## config.mk

```make
export PLATFORM = ihp-sg13g2
export DESIGN_NAME = calc_arbiter
export DESIGN_NICKNAME = d
export VERILOG_FILES = /design/src/rtl/calc_arbiter.sv
export SDC_FILE = /design/constraint.sdc
export NUM_CORES = 1
export LEC_CHECK = 0
export BUFFER_PORTS_ARGS = -buffer_cell sg13g2_buf_4
export CAP_MARGIN = 20
export CORE_MARGIN = 24
export CORE_UTILIZATION = 47
export CTS_CLUSTER_SIZE = 5
export DETAILED_ROUTE_END_ITERATION = 6
export PLACE_DENSITY = 0.79
export SYNTH_ARGS = -nofsm -noshare
export SYNTH_HDL_FRONTEND = slang
export SYNTH_SLANG_ARGS = --single-unit
```

## constraint.sdc

```tcl
create_clock -name clk -period 0.96 [get_ports clk]
set_input_delay 0.24 -clock clk [delete_from_list [all_inputs] [get_ports clk]]
set_output_delay 0.24 -clock clk [all_outputs]
set_load 0.01 [all_outputs]
```

## src/rtl/calc_arbiter.sv

```systemverilog
// Two-requester front end for a shared calculator.
// Round-robin grant, single issue, timeout and init abort.
module calc_arbiter #(
   parameter int TIMEOUT = 16
) (
   input  logic       clk,
   input  logic       rst,
   input  logic       req0,
   input  logic       req1,
   input  logic [4:0] a0,
   input  logic [4:0] a1,
   input  logic [4:0] b0,
   input  logic [4:0] b1,
   input  logic [1:0] op0,
   input  logic [1:0] op1,
   output logic       ack0,
   output logic       ack1,
   output logic       done0,
   output logic       done1,
   output logic       err0,
   output logic       err1,
   output logic [4:0] result0,
   output logic [4:0] result1,
   output logic [4:0] calc_a,
   output logic [4:0] calc_b,
   output logic [1:0] calc_op_code,
   output logic       calc_op_code_valid,
   input  logic       calc_data_ready,
   input  logic [4:0] calc_z,
   input  logic       calc_initializing,
   output logic       busy
);

   typedef enum logic [1:0] {
      IDLE,
      ISSUE,
      WAIT,
      RESP
   } state_t;

   localparam logic [7:0] TMO_LAST = 8'(TIMEOUT - 1);

   state_t     state;
   logic [7:0] cnt;
   logic       gnt;
   logic       last_gnt;
   logic       error;

   logic       pick;
   logic       abort;
   logic       success;
   logic       tmo;
   logic       to_resp;
   logic       resp_err;

   // Next grant and the three ways out of ISSUE/WAIT
   always_comb begin
      pick     = (req0 && req1) ? ~last_gnt : req1;
      abort    = ((state == ISSUE) || (state == WAIT))
                 && calc_initializing;
      success  = (state == WAIT) && !calc_initializing
                 && calc_data_ready;
      tmo      = (state == WAIT) && !calc_initializing
                 && !calc_data_ready && (cnt == TMO_LAST);
      to_resp  = abort || success || tmo;
      resp_err = abort || tmo;
   end

   // Main FSM; every output is a register written here
   always_ff @(posedge clk) begin
      if (!rst) begin
         state              <= IDLE;
         cnt                <= '0;
         gnt                <= 1'b0;
         last_gnt           <= 1'b1;
         error              <= 1'b0;
         ack0               <= 1'b0;
         ack1               <= 1'b0;
         done0              <= 1'b0;
         done1              <= 1'b0;
         err0               <= 1'b0;
         err1               <= 1'b0;
         result0            <= '0;
         result1            <= '0;
         calc_a             <= '0;
         calc_b             <= '0;
         calc_op_code       <= '0;
         calc_op_code_valid <= 1'b0;
         busy               <= 1'b0;
      end else begin
         ack0               <= 1'b0;
         ack1               <= 1'b0;
         done0              <= 1'b0;
         done1              <= 1'b0;
         err0               <= 1'b0;
         err1               <= 1'b0;
         calc_op_code_valid <= 1'b0;
         unique case (state)
            IDLE: begin
               if (!calc_initializing && (req0 || req1)) begin
                  gnt                <= pick;
                  last_gnt           <= pick;
                  calc_a             <= pick ? a1 : a0;
                  calc_b             <= pick ? b1 : b0;
                  calc_op_code       <= pick ? op1 : op0;
                  ack0               <= ~pick;
                  ack1               <= pick;
                  calc_op_code_valid <= 1'b1;
                  busy               <= 1'b1;
                  state              <= ISSUE;
               end
            end
            ISSUE, WAIT: begin
               cnt <= (state == ISSUE) ? 8'd0 : cnt + 8'd1;
               if (to_resp) begin
                  state <= RESP;
                  error <= resp_err;
                  done0 <= ~gnt;
                  done1 <= gnt;
                  err0  <= ~gnt && resp_err;
                  err1  <= gnt && resp_err;
                  if (success && !gnt) result0 <= calc_z;
                  if (success && gnt)  result1 <= calc_z;
               end else begin
                  state <= WAIT;
               end
            end
            RESP: begin
               state <= IDLE;
               busy  <= 1'b0;
               error <= 1'b0;
            end
            default: state <= IDLE;
         endcase
      end
   end

endmodule

```

==> results of run 1 <==
## logic make-up after synthesis
group,share of synthesized area [%]
other,0.196
buffers and inverters,5.39
muxes,3.92
DFF,55.6
AOI/OAI and AO/OA,14.0
and+or+nand+nor,20.9
## state kept, by name, indices dropped and copies added, names as in the netlist
signal	flops
busy	1
result1	5
result0	5
err0	1
ack1	1
last_gnt	1
calc_b	5
state	2
cnt	8
calc_op_code_valid	1
done0	1
gnt	1
calc_op_code	2
done1	1
err1	1
ack0	1
calc_a	5
## per-layer routing
layer,vias up,wire [um]
Metal4,0,166
Metal1,1016,-
Metal2,796,4340
Metal3,34,3520
Metal5,-,0
## critical path, stage by stage (launching register included)
cell,delay [ps]
dfrbpq_2,220
nor2b_2,130
nand4_1,120
buf_2,140
mux2_1,140
and2_1,80
## through the flow
stage	worst slack [ps]	setup TNS (ps)	cells
2_1_floorplan	-11.0	-19.3	250
3_3_place_gp	-15.3	-69.0	344
3_5_place_dp	-64.6	-539	344
4_1_cts	-4.01	-4.71	359
5_1_grt	-42.9	-397	362
6_report	12.5	0	362
## repair_timing
action,4_1_cts,5_1_grt
gates resized for setup,6,18
setup buffers,0,3
pin swaps,2,10
endpoints found under the setup margin,17,25
## placed cells by master (no fill, tap or decap), drive strengths merged
master    n
a21o      2
a21oi    36
a221oi    2
a22oi     1
and2      6
buf     118
dfrbpq   42
inv      13
mux2      8
nand2    17
nand2b   12
nand3    20
nand3b    2
nand4     2
nor2     10
nor2b     6
nor3      3
nor4      2
o21ai    14
or2       3
or4       1
tiehi    42
## where the power goes
group / internal (mW) / total [mW] / switching, mW
clock network: 0.363 / 0.747 / 0.384
logic: 0.276 / 0.510 / 0.234
registers: 2.49 / 2.54 / 0.0447
total: 3.13 / 3.79 / 0.662
## final cells by class
class                      count  area share (%)
inverter                       7           0.706
multi-input combinational    147            27.5
tie                           42            5.65
clock buffer                   9            2.42
clock inverter                 6           0.605
sequential                    42            38.3
timing repair buffer         109            24.8
## final timing paths
check / slack [ps] / depth (start not counted) / to / from
worst max-delay path: 10 / 5 / result1[0]$_SDFFE_PN0P_ / state[1]$_SDFFE_PN0P_
worst min-delay path: 180 / 3 / calc_op_code[1]$_SDFFE_PN0P_ / op1[1]
worst min register to register: 310 / 2 / result0[0]$_SDFFE_PN0P_ / result0[0]$_SDFFE_PN0P_
worst max register to register: 10 / 5 / result1[0]$_SDFFE_PN0P_ / state[1]$_SDFFE_PN0P_
==> results.toml, run 1 <==
[outcome]
status = "finished, final reports clean"

[cts]
h-tree-depth = 3
clk_pin_slew_ps = 40
cts.sinks = 42
cts_tree = "built"
cts_root_buffer = "buf_4"
insertion_delay_ps = 220
cts_buffer_depth = 2
cts-buffers-inserted = 9
cts_hold_buf = 0

[finish]
diodes = 0
design_area_sq_um = 5400
finalNetCount = 393
multi_input_area_sq_um = 1490
ff_latch_area_sq_um = 2060
postLayoutCoreUtil_pct = 73.5
n_fill_cell = 338
drive_above_1_share_pct = 30.1
syn_to_final_growth_pct = 45.8

[sta]
rsz0062_at_grt = "yes"
fin_skew_ps = 5.37
setup_viol = 0
final_max_slew_viol_count = 0
relSlewSlack_pct = 91.2
max_freq_ghz = 1.06
worst_pin_slew_ps = 220
timing.hold.ws_ps = 184
fin_crit_ps = 947
drv_fanout = 0
hold_viol_final = 0
fin_crit_sh_pct = 98.7

[yosys]
ys_top_cells_by_count = "dfrbpq_1 (42), a21oi_1 (36), nand3_1 (20)"
synth.top_cell.area_share_pct = 55.6
ys.flop_type = "dfrbpq_1"
synth.largest_area_cell = "dfrbpq_1"
ys_ff_latch = 42
avgSynthCellArea_sq_um = 17.7
syn_inst = 209
syn_area_sq_um = 3700
yosys-top-cells-area = "dfrbpq_1 (56%), a21oi_1 (8.8%), nand3_1 (4.9%)"
yosys_warnings = 1
post-synth-top-count-cell = "dfrbpq_1"
synth-seq-area-share_pct = 55.6
synth_cell_types = 27

[job]
cap_viol_max_count = 0

[worst_setup_path]
crit_path_start_kind = "flip-flop"
required_ps = 1070
arrival_ps = 1060
end_kind = "flip-flop"
crit_fanout = 5
path_class = "reg -> reg"

[global_route]
use_metal2_pct = 14.6
grt_max_degree = 9
grt_antenna_before_repair = 0
grt_use_total_pct = 5.93
grt_util_metal3_pct = 9.60
busiest_layer = "Metal2"
grt-ovfl-total = 0
grt_first_pass_wirelength_um = 12100
grt_pass1_vias = 1951
grt_use_metal4_pct = 0.151

[hold_path]
hold_class = "in -> reg"

[placement]
gp_congestion = 0.562
io_buffers = 64
dpl_cell_area_sq_um = 5100
dp_hpwl_um = 6650

[power_and_ir_drop]
total_power_mw = 3.79
leakage_nw = 161
ir_drop_mv = 5.34
power_density_nw_per_um2 = 703

[die]
core_area_sq_um = 7340
die_h_um = 137
die_w_um = 137
start_util_pct = 50.4
ios = 65
num_rows = 22
dieArea_sq_um = 18700
nWellTaps = 0

[detailed_routing]
drt_wl_total_um = 8020
dr.pass1.iters = 5
drt_iter0_drc = 116
antenna_violating_nets_post_route = 0
vias = 1846
vias_per_cell = 5.10
wl_per_cell_um = 22.2
drc = 0
Power figures use the tool's default switching activity.
==> run 2, diff against run 1 <==
--- a/config.mk
+++ b/config.mk
@@ -11,6 +11,8 @@
 export CORE_UTILIZATION = 47
 export CTS_CLUSTER_SIZE = 5
 export DETAILED_ROUTE_END_ITERATION = 6
+export HOLD_SLACK_MARGIN = 0.02
+export MAX_ROUTING_LAYER = Metal4
 export PLACE_DENSITY = 0.79
 export SYNTH_ARGS = -nofsm -noshare
 export SYNTH_HDL_FRONTEND = slang
==> results.toml, run 2 (synthesis results as in run 1) <==
[outcome]
status = "finished, final reports clean"

[cts]
insertion_delay_ps = 230
h-tree-depth = 3
cts_root_buffer = "buf_4"
cts_buffer_depth = 2
cts-buffers-inserted = 9
cts_tree = "built"
clk_pin_slew_ps = 40
cts.sinks = 42

[die]
nWellTaps = 0
num_rows = 22
dieArea_sq_um = 18700
start_util_pct = 50.4
die_w_um = 137
ios = 65
die_h_um = 137
core_area_sq_um = 7340

[worst_setup_path]
required_ps = 1070
cp_slowest_stage_delay_ps = 220
worstReg2RegEnd = "result1[0]$_SDFFE_PN0P_"
reg2regPathDepth = 5
crit_slowest_cell = "dfrbpq_2"
end_kind = "flip-flop"
crit-reg2reg-launch = "state[1]$_SDFFE_PN0P_"
crit_fanout = 5
reg2reg_slack_ps = 20
arrival_ps = 1050
path_class = "reg -> reg"
crit_path_start_kind = "flip-flop"
crit_path_cell_trace = "nor2b_2 > nand4_1 > buf_2 > mux2_1 > and2_1"

[placement]
dp_hpwl_um = 6650
dp_cells = 344
gp_congestion = 0.700
io_buffers = 64

[finish]
diodes = 0
syn_to_final_growth_pct = 45.0
regMostFlops = "cnt"
largest_reg_flops = 8
final_cell_mix = "buf_4 (76), tiehi (42), dfrbpq_1 (38), a21oi_1 (34), buf_1 (31)"
finalNetCount = 394
layout_commonest_cell = "buf_4"
drive_above_1_share_pct = 28.9
n_fill_cell = 339
final_cells = 363

[sta]
timing.hold.ws_ps = 185
setup_viol = 0
relSlewSlack_pct = 91.2
fin_tns_setup_ps = 0
hold_viol_final = 0
max_freq_ghz = 1.06
rsz0062_at_grt = "yes"
worst_pin_slew_ps = 222
fin_crit_ps = 941
drv_fanout = 0
fin_crit_sh_pct = 98.0
fin_skew_ps = 5.92
final_max_slew_viol_count = 0

[power_and_ir_drop]
p_seq_share_pct = 67.0
p_sw_mw = 0.660
power_density_nw_per_um2 = 705
leakage_nw = 161
switching_share_pct = 17.5
p_clk_share_pct = 19.8
p_int_mw = 3.12
pwr-share-comb_pct = 13.2
ir_drop_mv = 5.31

[hold_path]
hp-start = "op1[1]"
worstHoldPathCells = 3
min_to = "calc_op_code[1]$_SDFFE_PN0P_"
hold_class = "in -> reg"

[global_route]
grt_use_total_pct = 8.24
grt_max_degree = 9
grt_first_pass_wirelength_um = 12100
grt_antenna_before_repair = 0
grt-ovfl-total = 0
grt_pass1_vias = 1961

[detailed_routing]
drt_wl_total_um = 7960
drc = 0
vias_per_cell = 5.11
drt_iter0_drc = 116
wl_per_cell_um = 21.9
antenna_violating_nets_post_route = 0
dr.pass1.iters = 4
vias = 1856

[job]
cap_viol_max_count = 0
## run 2: cell types whose count changed in the layout (fill, tap and decap cells not counted), sizes merged
cell / change
buf: +1
## run 2: worst max-delay path by stage
stage / to / cells after the start / slack [ps] / start
after floorplan: cnt[7]$_SDFFE_PN0P_ / 5 / -10 / state[0]$_SDFFE_PN0P_
after global placement: calc_b[0]$_SDFFE_PN0P_ / 7 / -20 / calc_initializing
after detailed placement: calc_b[2]$_SDFFE_PN0P_ / 7 / -60 / calc_initializing
after CTS: result1[0]$_SDFFE_PN0P_ / 5 / -4 / state[1]$_SDFFE_PN0P_
after global routing: result1[2]$_SDFFE_PN0P_ / 5 / -40 / state[1]$_SDFFE_PN0P_
final: result1[0]$_SDFFE_PN0P_ / 5 / 20 / state[1]$_SDFFE_PN0P_
## run 2: power groups by stage
| stage | Clock (mW) | Combinational, mW | Sequential, mW |
|---|---|---|---|
| after floorplan | 0 | 0.236 | 2.56 |
| after global placement | 0 | 0.470 | 2.56 |
| after detailed placement | 0 | 0.478 | 2.56 |
| after CTS | 0.767 | 0.489 | 2.54 |
| after global routing | 0.847 | 0.546 | 2.54 |
| final | 0.747 | 0.500 | 2.54 |
## run 2: cell type report
cell class / count / area (sq um) / share of cell area, %
Timing Repair Buffer: 110 / 1320 / 24.6
Multi-Input combinational cell: 147 / 1480 / 27.5
Clock inverter: 6 / 32.7 / 0.609
Tie cell: 42 / 305 / 5.68
Inverter: 7 / 38.1 / 0.710
Clock buffer: 9 / 131 / 2.43
Sequential cell: 42 / 2060 / 38.5
## run 2: per-stage QoR
step	setup WS (ps)	instance area (sq um)	util [%]	power, mW
after CTS	-4.01	5290	72.1	3.79
after detailed placement	-64.6	5100	69.5	3.04
after global placement	-15.3	5100	69.5	3.03
after global routing	-39.9	5370	73.1	3.93
after floorplan	-11.0	4000	-	2.80
final	19.2	5370	73.1	3.78
## run 2: routing by layer
layer | GRT usage, % | wire length [um] | vias up
Metal3 | 9.41 | 3540 | 46
Metal4 | 0.0757 | 172 | 0
Metal2 | 14.9 | 4240 | 794
Metal1 | - | - | 1016
Metal5 | - | 0 | -
## run 2: critical path: cells and delay by family (launching register included)
family / cells / cell delay, ps
flip-flops: 1 / 220
buffers and inverters: 1 / 140
multiplexers: 1 / 140
AND/OR/NAND/NOR: 3 / 330
## run 2: repair_timing
| item | CTS | global route |
|---|---|---|
| endpoints found under the setup margin | 17 | 25 |
| setup buffers | 0 | 4 |
| hold buffers | 0 | 0 |
| gates resized for setup | 6 | 12 |
| pin swaps | 2 | 9 |
| endpoints found under the hold margin | 0 | 0 |
==> run 3, diff against run 2 <==
--- a/config.mk
+++ b/config.mk
@@ -8,12 +8,14 @@
 export BUFFER_PORTS_ARGS = -buffer_cell sg13g2_buf_4
 export CAP_MARGIN = 20
 export CORE_MARGIN = 24
-export CORE_UTILIZATION = 47
+export CORE_UTILIZATION = 48
+export CTS_BUF_LIST = sg13g2_buf_8
 export CTS_CLUSTER_SIZE = 5
 export DETAILED_ROUTE_END_ITERATION = 6
 export HOLD_SLACK_MARGIN = 0.02
 export MAX_ROUTING_LAYER = Metal4
-export PLACE_DENSITY = 0.79
+export PLACE_DENSITY = 0.81
+export RECOVER_POWER = 100
 export SYNTH_ARGS = -nofsm -noshare
 export SYNTH_HDL_FRONTEND = slang
 export SYNTH_SLANG_ARGS = --single-unit
==> results.toml, run 3 (synthesis results as in run 1) <==
[die]
start_util_pct = 50.9
ios = 65
nWellTaps = 0
core_area_sq_um = 7260
dieArea_sq_um = 18400
die_h_um = 136
die_w_um = 136
num_rows = 22

[sta]
rsz0062_at_grt = "yes"
setup_viol = 18
drv_fanout = 0
hold_viol_final = 0
fin_skew_ps = 3.46
max_freq_ghz = 0.980
setup_ws_ps = -60.6
fin_crit_sh_pct = 106
fin_crit_ps = 1020
final_max_slew_viol_count = 0
relSlewSlack_pct = 88.4
worst_pin_slew_ps = 290

[detailed_routing]
drt_iter0_drc = 143
vias = 1909
dr.pass1.iters = 4
drt_wl_total_um = 8870
vias_per_cell = 5.20
wl_per_cell_um = 24.2
drc = 0
antenna_violating_nets_post_route = 0

[power_and_ir_drop]
total_power_mw = 4.25
ir_drop_mv = 9.23
leakage_nw = 151
power_density_nw_per_um2 = 776

[finish]
final_cell_mix = "buf_1 (49), tiehi (42), dfrbpq_1 (40), buf_4 (36), a21oi_1 (24)"
syn_to_final_growth_pct = 47.9
n_fill_cell = 324
diodes = 0
drive_above_1_share_pct = 25.3
design_area_sq_um = 5470
layout_commonest_cell = "buf_1"
postLayoutCoreUtil_pct = 75.3
regMostFlops = "cnt"
finalNetCount = 398
largest_reg_flops = 8

[global_route]
grt_max_degree = 9
grt_use_total_pct = 9.11
grt_first_pass_wirelength_um = 13000
grt-ovfl-total = 0
grt_antenna_before_repair = 0
grt_pass1_vias = 1999

[placement]
dp_hpwl_um = 6800
gp_congestion = 0.694
io_buffers = 64
dpl_cell_area_sq_um = 5120

[cts]
h-tree-depth = 3
cts-buffers-inserted = 9
insertion_delay_ps = 170
cts_tree = "built"
cts_root_buffer = "buf_8"
cts_hold_buf = 0
cts_buffer_depth = 2
clk_pin_slew_ps = 30
cts.sinks = 42

[worst_setup_path]
path_class = "reg -> reg"
crit_path_start_kind = "flip-flop"
crit_fanout = 4
arrival_ps = 1070
required_ps = 1010
end_kind = "flip-flop"

[job]
cap_viol_max_count = 0

[outcome]
violations = "negative setup slack"
status = "complete, but fails checks"

[hold_path]
hold_class = "in -> reg"
==> run 3: area by class of cell <==
class	instances	area [sq um]	share of cell area (%)
Clock buffer	9	212	3.88
Clock inverter	6	32.7	0.597
Inverter	7	38.1	0.696
Multi-Input combinational cell	147	1550	28.3
Sequential cell	42	2060	37.7
Tie cell	42	305	5.57
Timing Repair Buffer	114	1270	23.3
==> run 3: final timing paths <==
| kind | start | to | slack, ps | cells after the start |
|---|---|---|---|---|
| hold reg to reg | result0[4]$_SDFFE_PN0P_ | result0[4]$_SDFFE_PN0P_ | 310 | 2 |
| hold / removal | b1[4] | calc_b[4]$_SDFFE_PN0P_ | 240 | 3 |
| setup reg to reg | state[0]$_SDFFE_PN0P_ | last_gnt$_SDFFE_PN1P_ | -60 | 7 |
| setup / recovery | state[0]$_SDFFE_PN0P_ | last_gnt$_SDFFE_PN1P_ | -60 | 7 |
==> run 3: power by group <==
| part | internal [mW] | switching [mW] | total (mW) |
|---|---|---|---|
| Combinational | 0.281 | 0.269 | 0.550 |
| Clock | 0.707 | 0.458 | 1.16 |
| Sequential | 2.50 | 0.0350 | 2.53 |
==> run 3: worst max-delay path, stage by stage, from the launching register on <==
cell and delay [ps]:
dfrbpq_2 190, buf_2 80, nor3_2 120, buf_2 130, nand2b_2 90, buf_2 120, a21oi_1 100, nand2_1 80
==> run 3: metal layers <==
metal / vias to the layer above / GRT usage (%) / wire length, um
Metal5: - / - / 0
Metal1: 1027 / - / -
Metal2: 834 / 17.5 / 5020
Metal4: 0 / 0 / 339
Metal3: 48 / 9.65 / 3510
==> run 3: repair_timing <==
item,CTS,global route
pin swaps,1,18
setup endpoints to repair,28,35
cloned,0,0
setup buffers,1,7
endpoints found under the hold margin,0,0
resized for setup,7,28
==> run 3: metrics by stage <==
step | setup TNS, ps | hold WS (ps) | cells | setup slack, ps
after global placement | -15.2 | 295 | 344 | -8.65
after CTS | -17.3 | 230 | 360 | -14.2
final | -336 | 241 | 367 | -60.6
after floorplan | -19.3 | 293 | 250 | -11.0
after global routing | -2120 | 230 | 367 | -108
after detailed placement | -589 | 306 | 344 | -64.8
